==> src/rtl/shifter_pkg.sv <==
// shifter_pkg: shift encodings, FSM states and the effective-amount / initial-carry rule
package shifter_pkg;

    typedef enum logic [1:0] {SH_LSL = 2'b00, SH_LSR = 2'b01, SH_ASR = 2'b10, SH_ROR = 2'b11} sh_e;
    typedef enum logic {S_IDLE = 1'b0, S_SHIFT = 1'b1} state_e;
    typedef enum logic [1:0] {C_KEEP = 2'b00, C_LSB = 2'b01, C_MSB = 2'b10} csrc_e;

    typedef struct packed {
        int unsigned eff;
        csrc_e       csrc;
        logic        rrx;
    } init_t;

    // RRX is resolved at acceptance, so it reports eff=0 and leaves one plain SHIFT cycle
    function automatic init_t calc_init(input logic [1:0] sh, input logic reg_shift,
                                        input int unsigned n, input int unsigned width);
        init_t r;
        r.eff  = 0;
        r.csrc = C_KEEP;
        r.rrx  = 1'b0;
        if (n == 0 && !reg_shift) begin
            if (sh == SH_LSR || sh == SH_ASR) r.eff = width;
            else if (sh == SH_ROR) begin
                r.rrx  = 1'b1;
                r.csrc = C_LSB;
            end
        end else if (n != 0) begin
            if (sh == SH_LSL || sh == SH_LSR) r.eff = (n > width + 1) ? width + 1 : n;
            else if (sh == SH_ASR) r.eff = (n > width) ? width : n;
            else begin
                r.eff  = n % width;
                r.csrc = (r.eff == 0) ? C_MSB : C_KEEP;
            end
        end
        return r;
    endfunction

endpackage

==> src/rtl/shifter_iter_shift_step.sv <==
// shift_step: combinational shift of a word by 0..STEP bits, with the last bit shifted out
module shift_step
    import shifter_pkg::*;
#(
    parameter int WIDTH = 32,
    parameter int STEP  = 4,
    parameter int KW    = $clog2(STEP + 1)
) (
    input  logic [WIDTH-1:0] val,
    input  logic [KW-1:0]    k,
    input  logic [1:0]       sh,
    output logic [WIDTH-1:0] res,
    output logic             cout
);

    logic [WIDTH:0]   l, r, a;
    logic [WIDTH-1:0] o;

    // one guard bit on the outgoing side captures the last bit shifted out
    assign l = {1'b0, val} << k;
    assign r = {val, 1'b0} >> k;
    assign a = $signed({val, 1'b0}) >>> k;
    assign o = (val >> k) | (val << (WIDTH - int'(k)));

    always_comb begin
        res  = (sh == SH_LSL) ? l[WIDTH-1:0] : (sh == SH_LSR) ? r[WIDTH:1] :
               (sh == SH_ASR) ? a[WIDTH:1] : o;
        cout = (sh == SH_LSL) ? l[WIDTH] : (sh == SH_LSR) ? r[0] :
               (sh == SH_ASR) ? a[0] : o[WIDTH-1];
    end

endmodule

==> src/rtl/shifter_iter.sv <==
// shifter_iter: multi-cycle ARM barrel shifter, up to STEP bits per cycle with start/busy/done handshake
module shifter_iter
    import shifter_pkg::*;
#(
    parameter int WIDTH = 32,
    parameter int AMT_W = 8,
    parameter int STEP  = 4
) (
    input  logic             CLK,
    input  logic             RESET,
    input  logic             Start,
    input  logic [1:0]       Sh,
    input  logic             RegShift,
    input  logic [AMT_W-1:0] Amt,
    input  logic [WIDTH-1:0] ShIn,
    input  logic             C_in,
    output logic [WIDTH-1:0] ShOut,
    output logic             CarryOut,
    output logic             Busy,
    output logic             Done
);

    localparam int CW = $clog2(WIDTH + 2);
    localparam int KW = $clog2(STEP + 1);

    state_e           state_q, state_d;
    logic [WIDTH-1:0] work_q, work_d, step_res;
    logic [CW-1:0]    rem_q, rem_d;
    logic [1:0]       sh_q, sh_d;
    logic             carry_q, carry_d, done_q, done_d, step_c;
    logic             busy, accept, last;
    logic [KW-1:0]    k;
    int unsigned      n;
    init_t            ini;

    assign busy   = state_q == S_SHIFT;
    assign accept = Start && !busy;
    assign last   = rem_q <= CW'(STEP);
    assign k      = (rem_q >= CW'(STEP)) ? KW'(STEP) : KW'(rem_q);
    assign n      = RegShift ? 32'(Amt) : 32'(Amt[4:0]);
    assign ini    = calc_init(Sh, RegShift, n, WIDTH);

    shift_step #(.WIDTH(WIDTH), .STEP(STEP), .KW(KW)) u_step (
        .val (work_q),
        .k   (k),
        .sh  (sh_q),
        .res (step_res),
        .cout(step_c)
    );

    always_ff @(posedge CLK) begin
        if (RESET) begin
            state_q <= S_IDLE;
            work_q  <= '0;
            carry_q <= 1'b0;
            rem_q   <= '0;
            sh_q    <= SH_LSL;
            done_q  <= 1'b0;
        end else begin
            state_q <= state_d;
            work_q  <= work_d;
            carry_q <= carry_d;
            rem_q   <= rem_d;
            sh_q    <= sh_d;
            done_q  <= done_d;
        end
    end

    always_comb begin
        state_d = accept ? S_SHIFT : (busy && last) ? S_IDLE : state_q;
    end

    always_comb begin
        work_d   = accept ? (ini.rrx ? {C_in, ShIn[WIDTH-1:1]} : ShIn) : busy ? step_res : work_q;
        carry_d  = accept ? ((ini.csrc == C_LSB) ? ShIn[0] : (ini.csrc == C_MSB) ? ShIn[WIDTH-1] : C_in) :
                   (busy && k != '0) ? step_c : carry_q;
        rem_d    = accept ? CW'(ini.eff) : busy ? rem_q - CW'(k) : rem_q;
        sh_d     = accept ? Sh : sh_q;
        done_d   = busy && last;
        ShOut    = work_q;
        CarryOut = carry_q;
        Busy     = busy;
        Done     = done_q;
    end

endmodule
==> config.mk <==
export PLATFORM = asap7
export DESIGN_NAME = shifter_iter
export DESIGN_NICKNAME = d
export VERILOG_FILES = /design/src/rtl/shifter_pkg.sv /design/src/rtl/shifter_iter_shift_step.sv /design/src/rtl/shifter_iter.sv
export SDC_FILE = /design/constraint.sdc
export NUM_CORES = 1
export LEC_CHECK = 0
export ABC_CLOCK_PERIOD_IN_PS = 380
export BUFFER_PORTS_ARGS = -buffer_cell BUFx2_ASAP7_75t_R
export CORE_ASPECT_RATIO = 1.2
export CORE_UTILIZATION = 50
export CORNER = TC
export DETAILED_ROUTE_END_ITERATION = 7
export PLACE_DENSITY_LB_ADDON = 0.15
export SLEW_MARGIN = 20
export SYNTH_ARGS = -nofsm -noshare
export SYNTH_HDL_FRONTEND = slang
export SYNTH_SLANG_ARGS = --single-unit
==> constraint.sdc <==
# times in ps, capacitances in fF
create_clock -name CLK -period 380 [get_ports CLK]
set_input_delay 38 -clock CLK [delete_from_list [all_inputs] [get_ports CLK]]
set_output_delay 38 -clock CLK [all_outputs]
set_load 5 [all_outputs]
==> flow_summary.yaml, run 1 <==
place:
  dpl.cell_count: 891
  port-buffer-count: 81
  post-dp-hpwl_mm: 2.01
  gp_congestion: 0.627
drt:
  avgViaCountPerCell: 9.56
  drt_first_pass_iters: 4
  m2_length_um: 892
  post_drt_wl_per_cell_um: 3.07
  drcViolationCount: 0
  antenna_left: 0
  drt-total-wl_mm: 2.76
  drtIter0Drc: 256
  m3_wirelength_mm: 1.39
  wl_m4_um: 407
  vias: 8590
synthesis:
  synth_area_leaders: "DFFHQNx1 14%, OA211x2 9.2%, OA31x2 7.4%, AO21x1 6.3%, OA21x2 5.9%"
  ys_warn_count: 1
  ys_seq_area_frac: 0.141
  ys.flop_type: "DFFHQNx1"
  synth.cell_area_um2: 88.7
  ys_ff_latch: 43
  synthCells: 759
  ys_types: 43
  synthSimpleGateAreaFrac: 0.253
  synth_comb_area_leader: "compound AO/OA/AOI/OAI gates"
  synth_xor_area_frac: 0.00181
  synth-compound-area-share: 0.496
  yosysTopAreaCell: "DFFHQNx1"
  avgSynthCellArea_um2: 0.117
  synthAdderAreaFrac: 0
  syn_nets: 806
  async_reset_ff_frac: 0
  synth_top_area_frac: 0.141
critical_path:
  path_common_cell: "OA211x2"
  ff2ff_path_depth: 6
  cp-start-kind: "register"
  worst-path-buf-inv: 1
  cp.arrival_ps: 429
  critical_path_class: "register to register"
  critPathCaptureType: "register"
  worstReg2RegStart: "rem_q[5]"
  reg2reg_to: "ShOut[18]"
  cp.required_ps: 431
  r2r_setup_slack_ps: 1
  worstPathMaxFanout: 52
  slowest_delay_ps: 81
  cp_slowest_cell: "DFFHQNx1"
  path_cells: "AND4x2 -> BUFx6f -> NAND2x1 -> OA211x2 -> AOI22x1 -> OA211x2"
  critPathTopFamily: "simple AND/OR/NAND/NOR gates"
global_routing:
  grt_pass1_vias: 7474
  grt_max_degree: 53
  track_usage: 0.138
  grt_first_pass_wirelength_mm: 4.10
  overflow: 0
clock_tree:
  cts_setup_buffers: 0
  htreeDepth: 2
  insertion_delay_ps: 61
  cts_buffers: 5
  path_clk_slew_ps: 30
  clock_sinks: 43
  cts-root-buf: "BUFx4"
  hold_buffers: 0
  cts_repair_resize_count: 0
  cts_tree: "built"
  cts_max_path_buffers: 2
cells_and_area:
  diodes: 0
  area_delta_synth_final_pct: 6.64
  nets: 839
  drive_gt1_frac: 0.433
  layout.cells.non_filler: 899
worst_hold_path:
  whs_endpoint: "rem_q[2]"
  min_from: "Amt[2]"
  holdPathStages: 3
  min_path_type: "input port to register"
power:
  p_leak_nw: 75.8
  finalPower_w: 0.000760
  peakVddDrop_mv: 3.01
  power.density_mw_per_mm2: 8030
timing:
  tightest_slew_ps: 152
  fmax_mhz: 2640
  skew_ps: 4.16
  setup_viol: 0
  finalCritPeriodShare: 0.997
  slew_headroom: 0.525
  rsz0062_at_grt: "false"
  tns_ps: 0
  post-route-min-period_ps: 379
  drv_slew: 0
  hold_viol_final: 0
outcome:
  status: "finished clean"
floorplanning:
  core-area_um2: 173
  ios: 82
  chipWidth_um: 14.2
  die_y_um: 16.6
  start_util: 0.513
  num_rows: 53
  die-area_um2: 235
run:
  max_cap_viol_count: 0
-- cells in the final DEF (no fill, tap or decap), drive strengths merged, types with 16 or more instances in the layout --
| master | instances |
|---|---|
| AND3 | 33 |
| OR3 | 20 |
| AND5 | 16 |
| AND2 | 34 |
| NAND2 | 28 |
| OA21 | 51 |
| OR2 | 18 |
| INV | 52 |
| OAI21 | 16 |
| OA211 | 70 |
| AOI21 | 34 |
| BUF | 117 |
| OR4 | 25 |
| AO32 | 18 |
| DFFHQN | 43 |
| NOR2 | 31 |
| AO221 | 22 |
| OA31 | 30 |
| AO21 | 64 |
-- worst reg2reg max path: cells and delay by family, from the launching register on --
kind                   cells  stage delay (ps)
AO/OA/AOI/OAI              3               93
flip-flops                 1               81
AND/OR/NAND/NOR            2              152
buffers and inverters      1               42
-- per-layer routing --
| layer | GRT usage | vias up | part of all wire |
|---|---|---|---|
| M3 | 0.291 | 890 | 0.50 |
| M5 | 0.0262 | 4 | 0.025 |
| M6 | 0 | 0 | 0 |
| M4 | 0.0459 | 93 | 0.15 |
| M7 | 0 | - | 0 |
| M1 | - | 3010 | - |
| M2 | 0.303 | 4593 | 0.32 |
-- cell families after synthesis --
group	Yosys count
AOI/OAI and AO/OA	346
and+or+nand+nor	234
buffers and inverters	135
DFF	43
xor gates and xnor gates	1
-- power by group --
group	internal [W]	total (W)	leakage, nW	switching, W
registers	0.000160	0.000186	9.74	0.0000258
clock network	0.0000780	0.000134	2.18	0.0000555
logic	0.000182	0.000440	63.8	0.000259
total	0.000420	0.000760	75.8	0.000340
-- synth_stat cells, drive strengths merged, types with 14 or more instances --
library cell,n
AND2,34
AND3,33
AND4,14
AND5,16
AO21,64
AO221,22
AO32,18
AOI21,34
BUF,84
DFFHQN,43
INV,51
NAND2,28
NOR2,31
OA21,51
OA211,70
OA31,30
OAI21,16
OR2,18
OR3,20
OR4,25
-- stage by stage --
stage | setup slack, ps | hold slack [ps] | cell area [um^2] | utilization
after floorplan | 90.9 | 57.7 | 88.7 | -
after global placement | 27.6 | 65.8 | 93.1 | 0.538
after detailed placement | 22.6 | 66.0 | 93.1 | 0.538
after CTS | 22.6 | 10.1 | 94.6 | 0.547
after global routing | 3.43 | 9.52 | 94.6 | 0.547
final | 1.25 | 11.4 | 94.6 | 0.547
-- cell type report --
cell class | count | area, um^2
clock inverters | 1 | 0.117
inverters | 51 | 2.25
multi-input cells | 581 | 66.6
flip-flops and latches | 43 | 12.5
well taps | 106 | 3.09
clock buffers | 7 | 1.39
fillers | 916 | 78.5
repair buffers | 110 | 8.68
-- worst max path at each step --
| stage | from | to | slack, ps | cells past startpoint |
|---|---|---|---|---|
| floorplan | rem_q[3] | ShOut[16] | 91 | 7 |
| global route | rem_q[5] | ShOut[24] | 3 | 6 |
| global placement | rem_q[5] | ShOut[18] | 28 | 6 |
| finish | rem_q[5] | ShOut[18] | 1 | 6 |
| detailed placement | rem_q[5] | ShOut[18] | 23 | 6 |
| CTS | rem_q[5] | ShOut[18] | 23 | 6 |
-- flip-flops by register name, indices dropped and copies added, names as in the netlist --
name and count:
Done 1, ShOut 32, rem_q 6, CarryOut 1, sh_q 2, Busy 1
No activity file was read; power rests on OpenSTA's default activity.
==> run 2, diff against run 1 <==
- CORE_UTILIZATION: 50 -> 60
- RECOVER_POWER: not set -> 50
- SYNTH_HIERARCHICAL: not set -> 1
- SYNTH_MINIMUM_KEEP_SIZE: not set -> 0
==> run 2 against run 1 <==
Net effect: the flow now finishes with violations (negative setup slack); synthesized cell count is 7.2% higher; clock skew is 0.58 ps higher; sequential share of layout area is 0.36 points lower; critical path depth is 6 higher; largest cell class unchanged.
==> flow_summary.yaml, run 2 <==
synthesis:
  synth_most_common_cell: "OA211x2"
  synth_area_leaders: "OA211x2 17%, DFFHQNx1 15%, AO21x1 9.4%, OA21x2 9.1%, AND2x2 5.9%"
  synthCells: 814
  ys.flop_type: "DFFHQNx1"
  syn_nets: 861
  async_reset_ff_frac: 0
  yosysTopAreaCell: "OA211x2"
  ys_ff_latch: 43
  synth_top_area_frac: 0.168
  synthTopCellsByCount: "124 x OA211x2, 92 x AO21x1, 77 x OA21x2, 76 x INVx1, 61 x BUFx2"
  ys_types: 35
  avgSynthCellArea_um2: 0.106
  ys_warn_count: 33
  ys_seq_area_frac: 0.146
  synth.cell_area_um2: 86.0
clock_tree:
  path_clk_slew_ps: 31
  htreeDepth: 2
  cts_buffers: 5
  cts_max_path_buffers: 2
  cts-root-buf: "BUFx4"
  cts_tree: "built"
  clock_sinks: 43
  insertion_delay_ps: 61
worst_hold_path:
  min_from: "RESET"
  min_path_type: "input port to register"
  holdPathStages: 3
  whs_endpoint: "rem_q[5]"
power:
  p_leak_nw: 93.2
  finalPower_w: 0.000736
  power.density_mw_per_mm2: 7570
  peakVddDrop_mv: 3.72
global_routing:
  track_usage: 0.146
  grt_pass1_vias: 7414
  grt_max_degree: 44
  grt_first_pass_wirelength_mm: 3.72
  overflow: 0
critical_path:
  reg2reg_to: "ShOut[15]"
  critPathCaptureType: "register"
  critical_path_class: "register to register"
  worstReg2RegStart: "rem_q[3]"
  ff2ff_path_depth: 12
  worstPathMaxFanout: 19
  cp.required_ps: 429
  cp.arrival_ps: 438
  r2r_setup_slack_ps: -10
  cp-start-kind: "register"
timing:
  rsz0062_at_grt: "true"
  setup_viol: 14
  fmax_mhz: 2570
  drv_slew: 0
  skew_ps: 4.74
  slew_headroom: 0.579
  hold_viol_final: 0
  post-route-min-period_ps: 390
  finalCritPeriodShare: 1.03
  worst_slack_ps: -9.77
  tightest_slew_ps: 135
outcome:
  status: "finished with violations"
  violations: "negative setup slack"
drt:
  antenna_left: 0
  drt_first_pass_iters: 4
  drcViolationCount: 0
  drtIter0Drc: 314
  vias: 8399
  post_drt_wl_per_cell_um: 2.45
  drt-total-wl_mm: 2.43
  avgViaCountPerCell: 8.46
cells_and_area:
  largest_reg_flops: 32
  fillers: 820
  drive_gt1_frac: 0.517
  layout_common_cells: "124 x OA211x2, 90 x AO21x1, 83 x BUFx2"
  finalInstanceArea_um2: 97.3
  diodes: 0
  nets: 943
  final_common_cell: "OA211x2"
  area_delta_synth_final_pct: 13.1
  layout.cells.non_filler: 993
floorplanning:
  die-area_um2: 195
  die_y_um: 15.1
  start_util: 0.612
  num_rows: 48
  chipWidth_um: 12.9
  ios: 82
  core-area_um2: 141
place:
  gp_congestion: 0.614
  post-dp-hpwl_mm: 1.79
  place_ws_ps: -19.9
  dpl.cell_count: 973
  placed_area_um2: 94.5
  port-buffer-count: 81
run:
  max_cap_viol_count: 0
-- run 2: cell types whose count changed in the layout (fill, tap and decap cells not counted), sizes merged, moves of 11 or more --
| cell | before | now |
|---|---|---|
| OA211 | 70 | 124 |
| BUF | 117 | 164 |
| OR3 | 20 | 55 |
| OA31 | 30 | 0 |
| AO21 | 64 | 93 |
| INV | 52 | 79 |
| OA21 | 51 | 77 |
| AND2 | 34 | 58 |
| OR4 | 25 | 5 |
| AND5 | 16 | 0 |
| AOI21 | 34 | 21 |
| NAND2 | 28 | 41 |
| AO32 | 18 | 6 |
| AND3 | 33 | 22 |
-- run 2: per-layer routing --
layer  wire, um  global-route usage
M2          814               0.335
M3         1230               0.306
M4          327              0.0383
M5           54              0.0263
M6            0                   0
M7            0                   0
-- run 2: worst max-delay path: stages, from the launching register on --
cell and delay, ps:
DFFHQNx1 60, AND4x2 45, INVx3 14, NOR2x2 18, BUFx10 33, BUFx3 27, NOR2x1 16, AO211x2 26
OA211x2 36, OR3x1 34, OAI21x1 10, OA211x2 29, OA21x2 21
-- run 2: cells by family (layout without fill, tap and decap cells) --
group,after synthesis,in the layout,share of synthesized area
flip-flops,43,43,0.146
buffers and inverters,160,243,0.122
AND/OR/NAND/NOR,233,233,0.244
AO/OA/AOI/OAI,377,377,0.486
XOR/XNOR,1,1,0.00186
-- run 2: worst max path at each step --
stage / end / cells past startpoint / slack, ps / start
after CTS: ShOut[21] / 12 / -3 / rem_q[3]
after global routing: CarryOut / 12 / -13 / rem_q[3]
after detailed placement: ShOut[15] / 12 / -20 / rem_q[3]
after floorplan: CarryOut / 14 / -11 / rem_q[2]
final: ShOut[15] / 12 / -10 / rem_q[3]
after global placement: ShOut[16] / 12 / -13 / rem_q[3]
-- run 2: stage by stage --
step | utilization | TNS (ps) | hold WS [ps]
2_1_floorplan | - | -87.2 | 54.8
3_5_place_dp | 0.672 | -269 | 60.5
5_1_grt | 0.692 | -144 | 6.12
3_3_place_gp | 0.672 | -111 | 59.7
4_1_cts | 0.683 | -14.2 | 7.05
6_report | 0.692 | -62.0 | 5.98
-- run 2: timing repair --
action,in CTS,in global routing
hold endpoints to repair,4,0
endpoints found under the setup margin,32,29
hold buffers,1,0
setup buffers,2,7
gates cloned,1,1
resized for setup,11,10
pin swaps,1,11
-- run 2: layout make-up --
type                            count  area (um^2)  share of cell area
Clock buffer                        6        0.714             0.00734
Clock inverter                      2        0.175             0.00180
Inverter                           77         3.50              0.0360
Multi-Input combinational cell    611         63.5               0.653
Sequential cell                    43         12.5               0.129
Tap cell                           96         2.80              0.0288
Timing Repair Buffer              158         14.0               0.144
-- run 2: where the power goes --
group | total (W) | switching (W) | internal, W
registers | 0.000162 | 0.00000576 | 0.000156
clock network | 0.0000912 | 0.0000534 | 0.0000378
logic | 0.000483 | 0.000254 | 0.000229
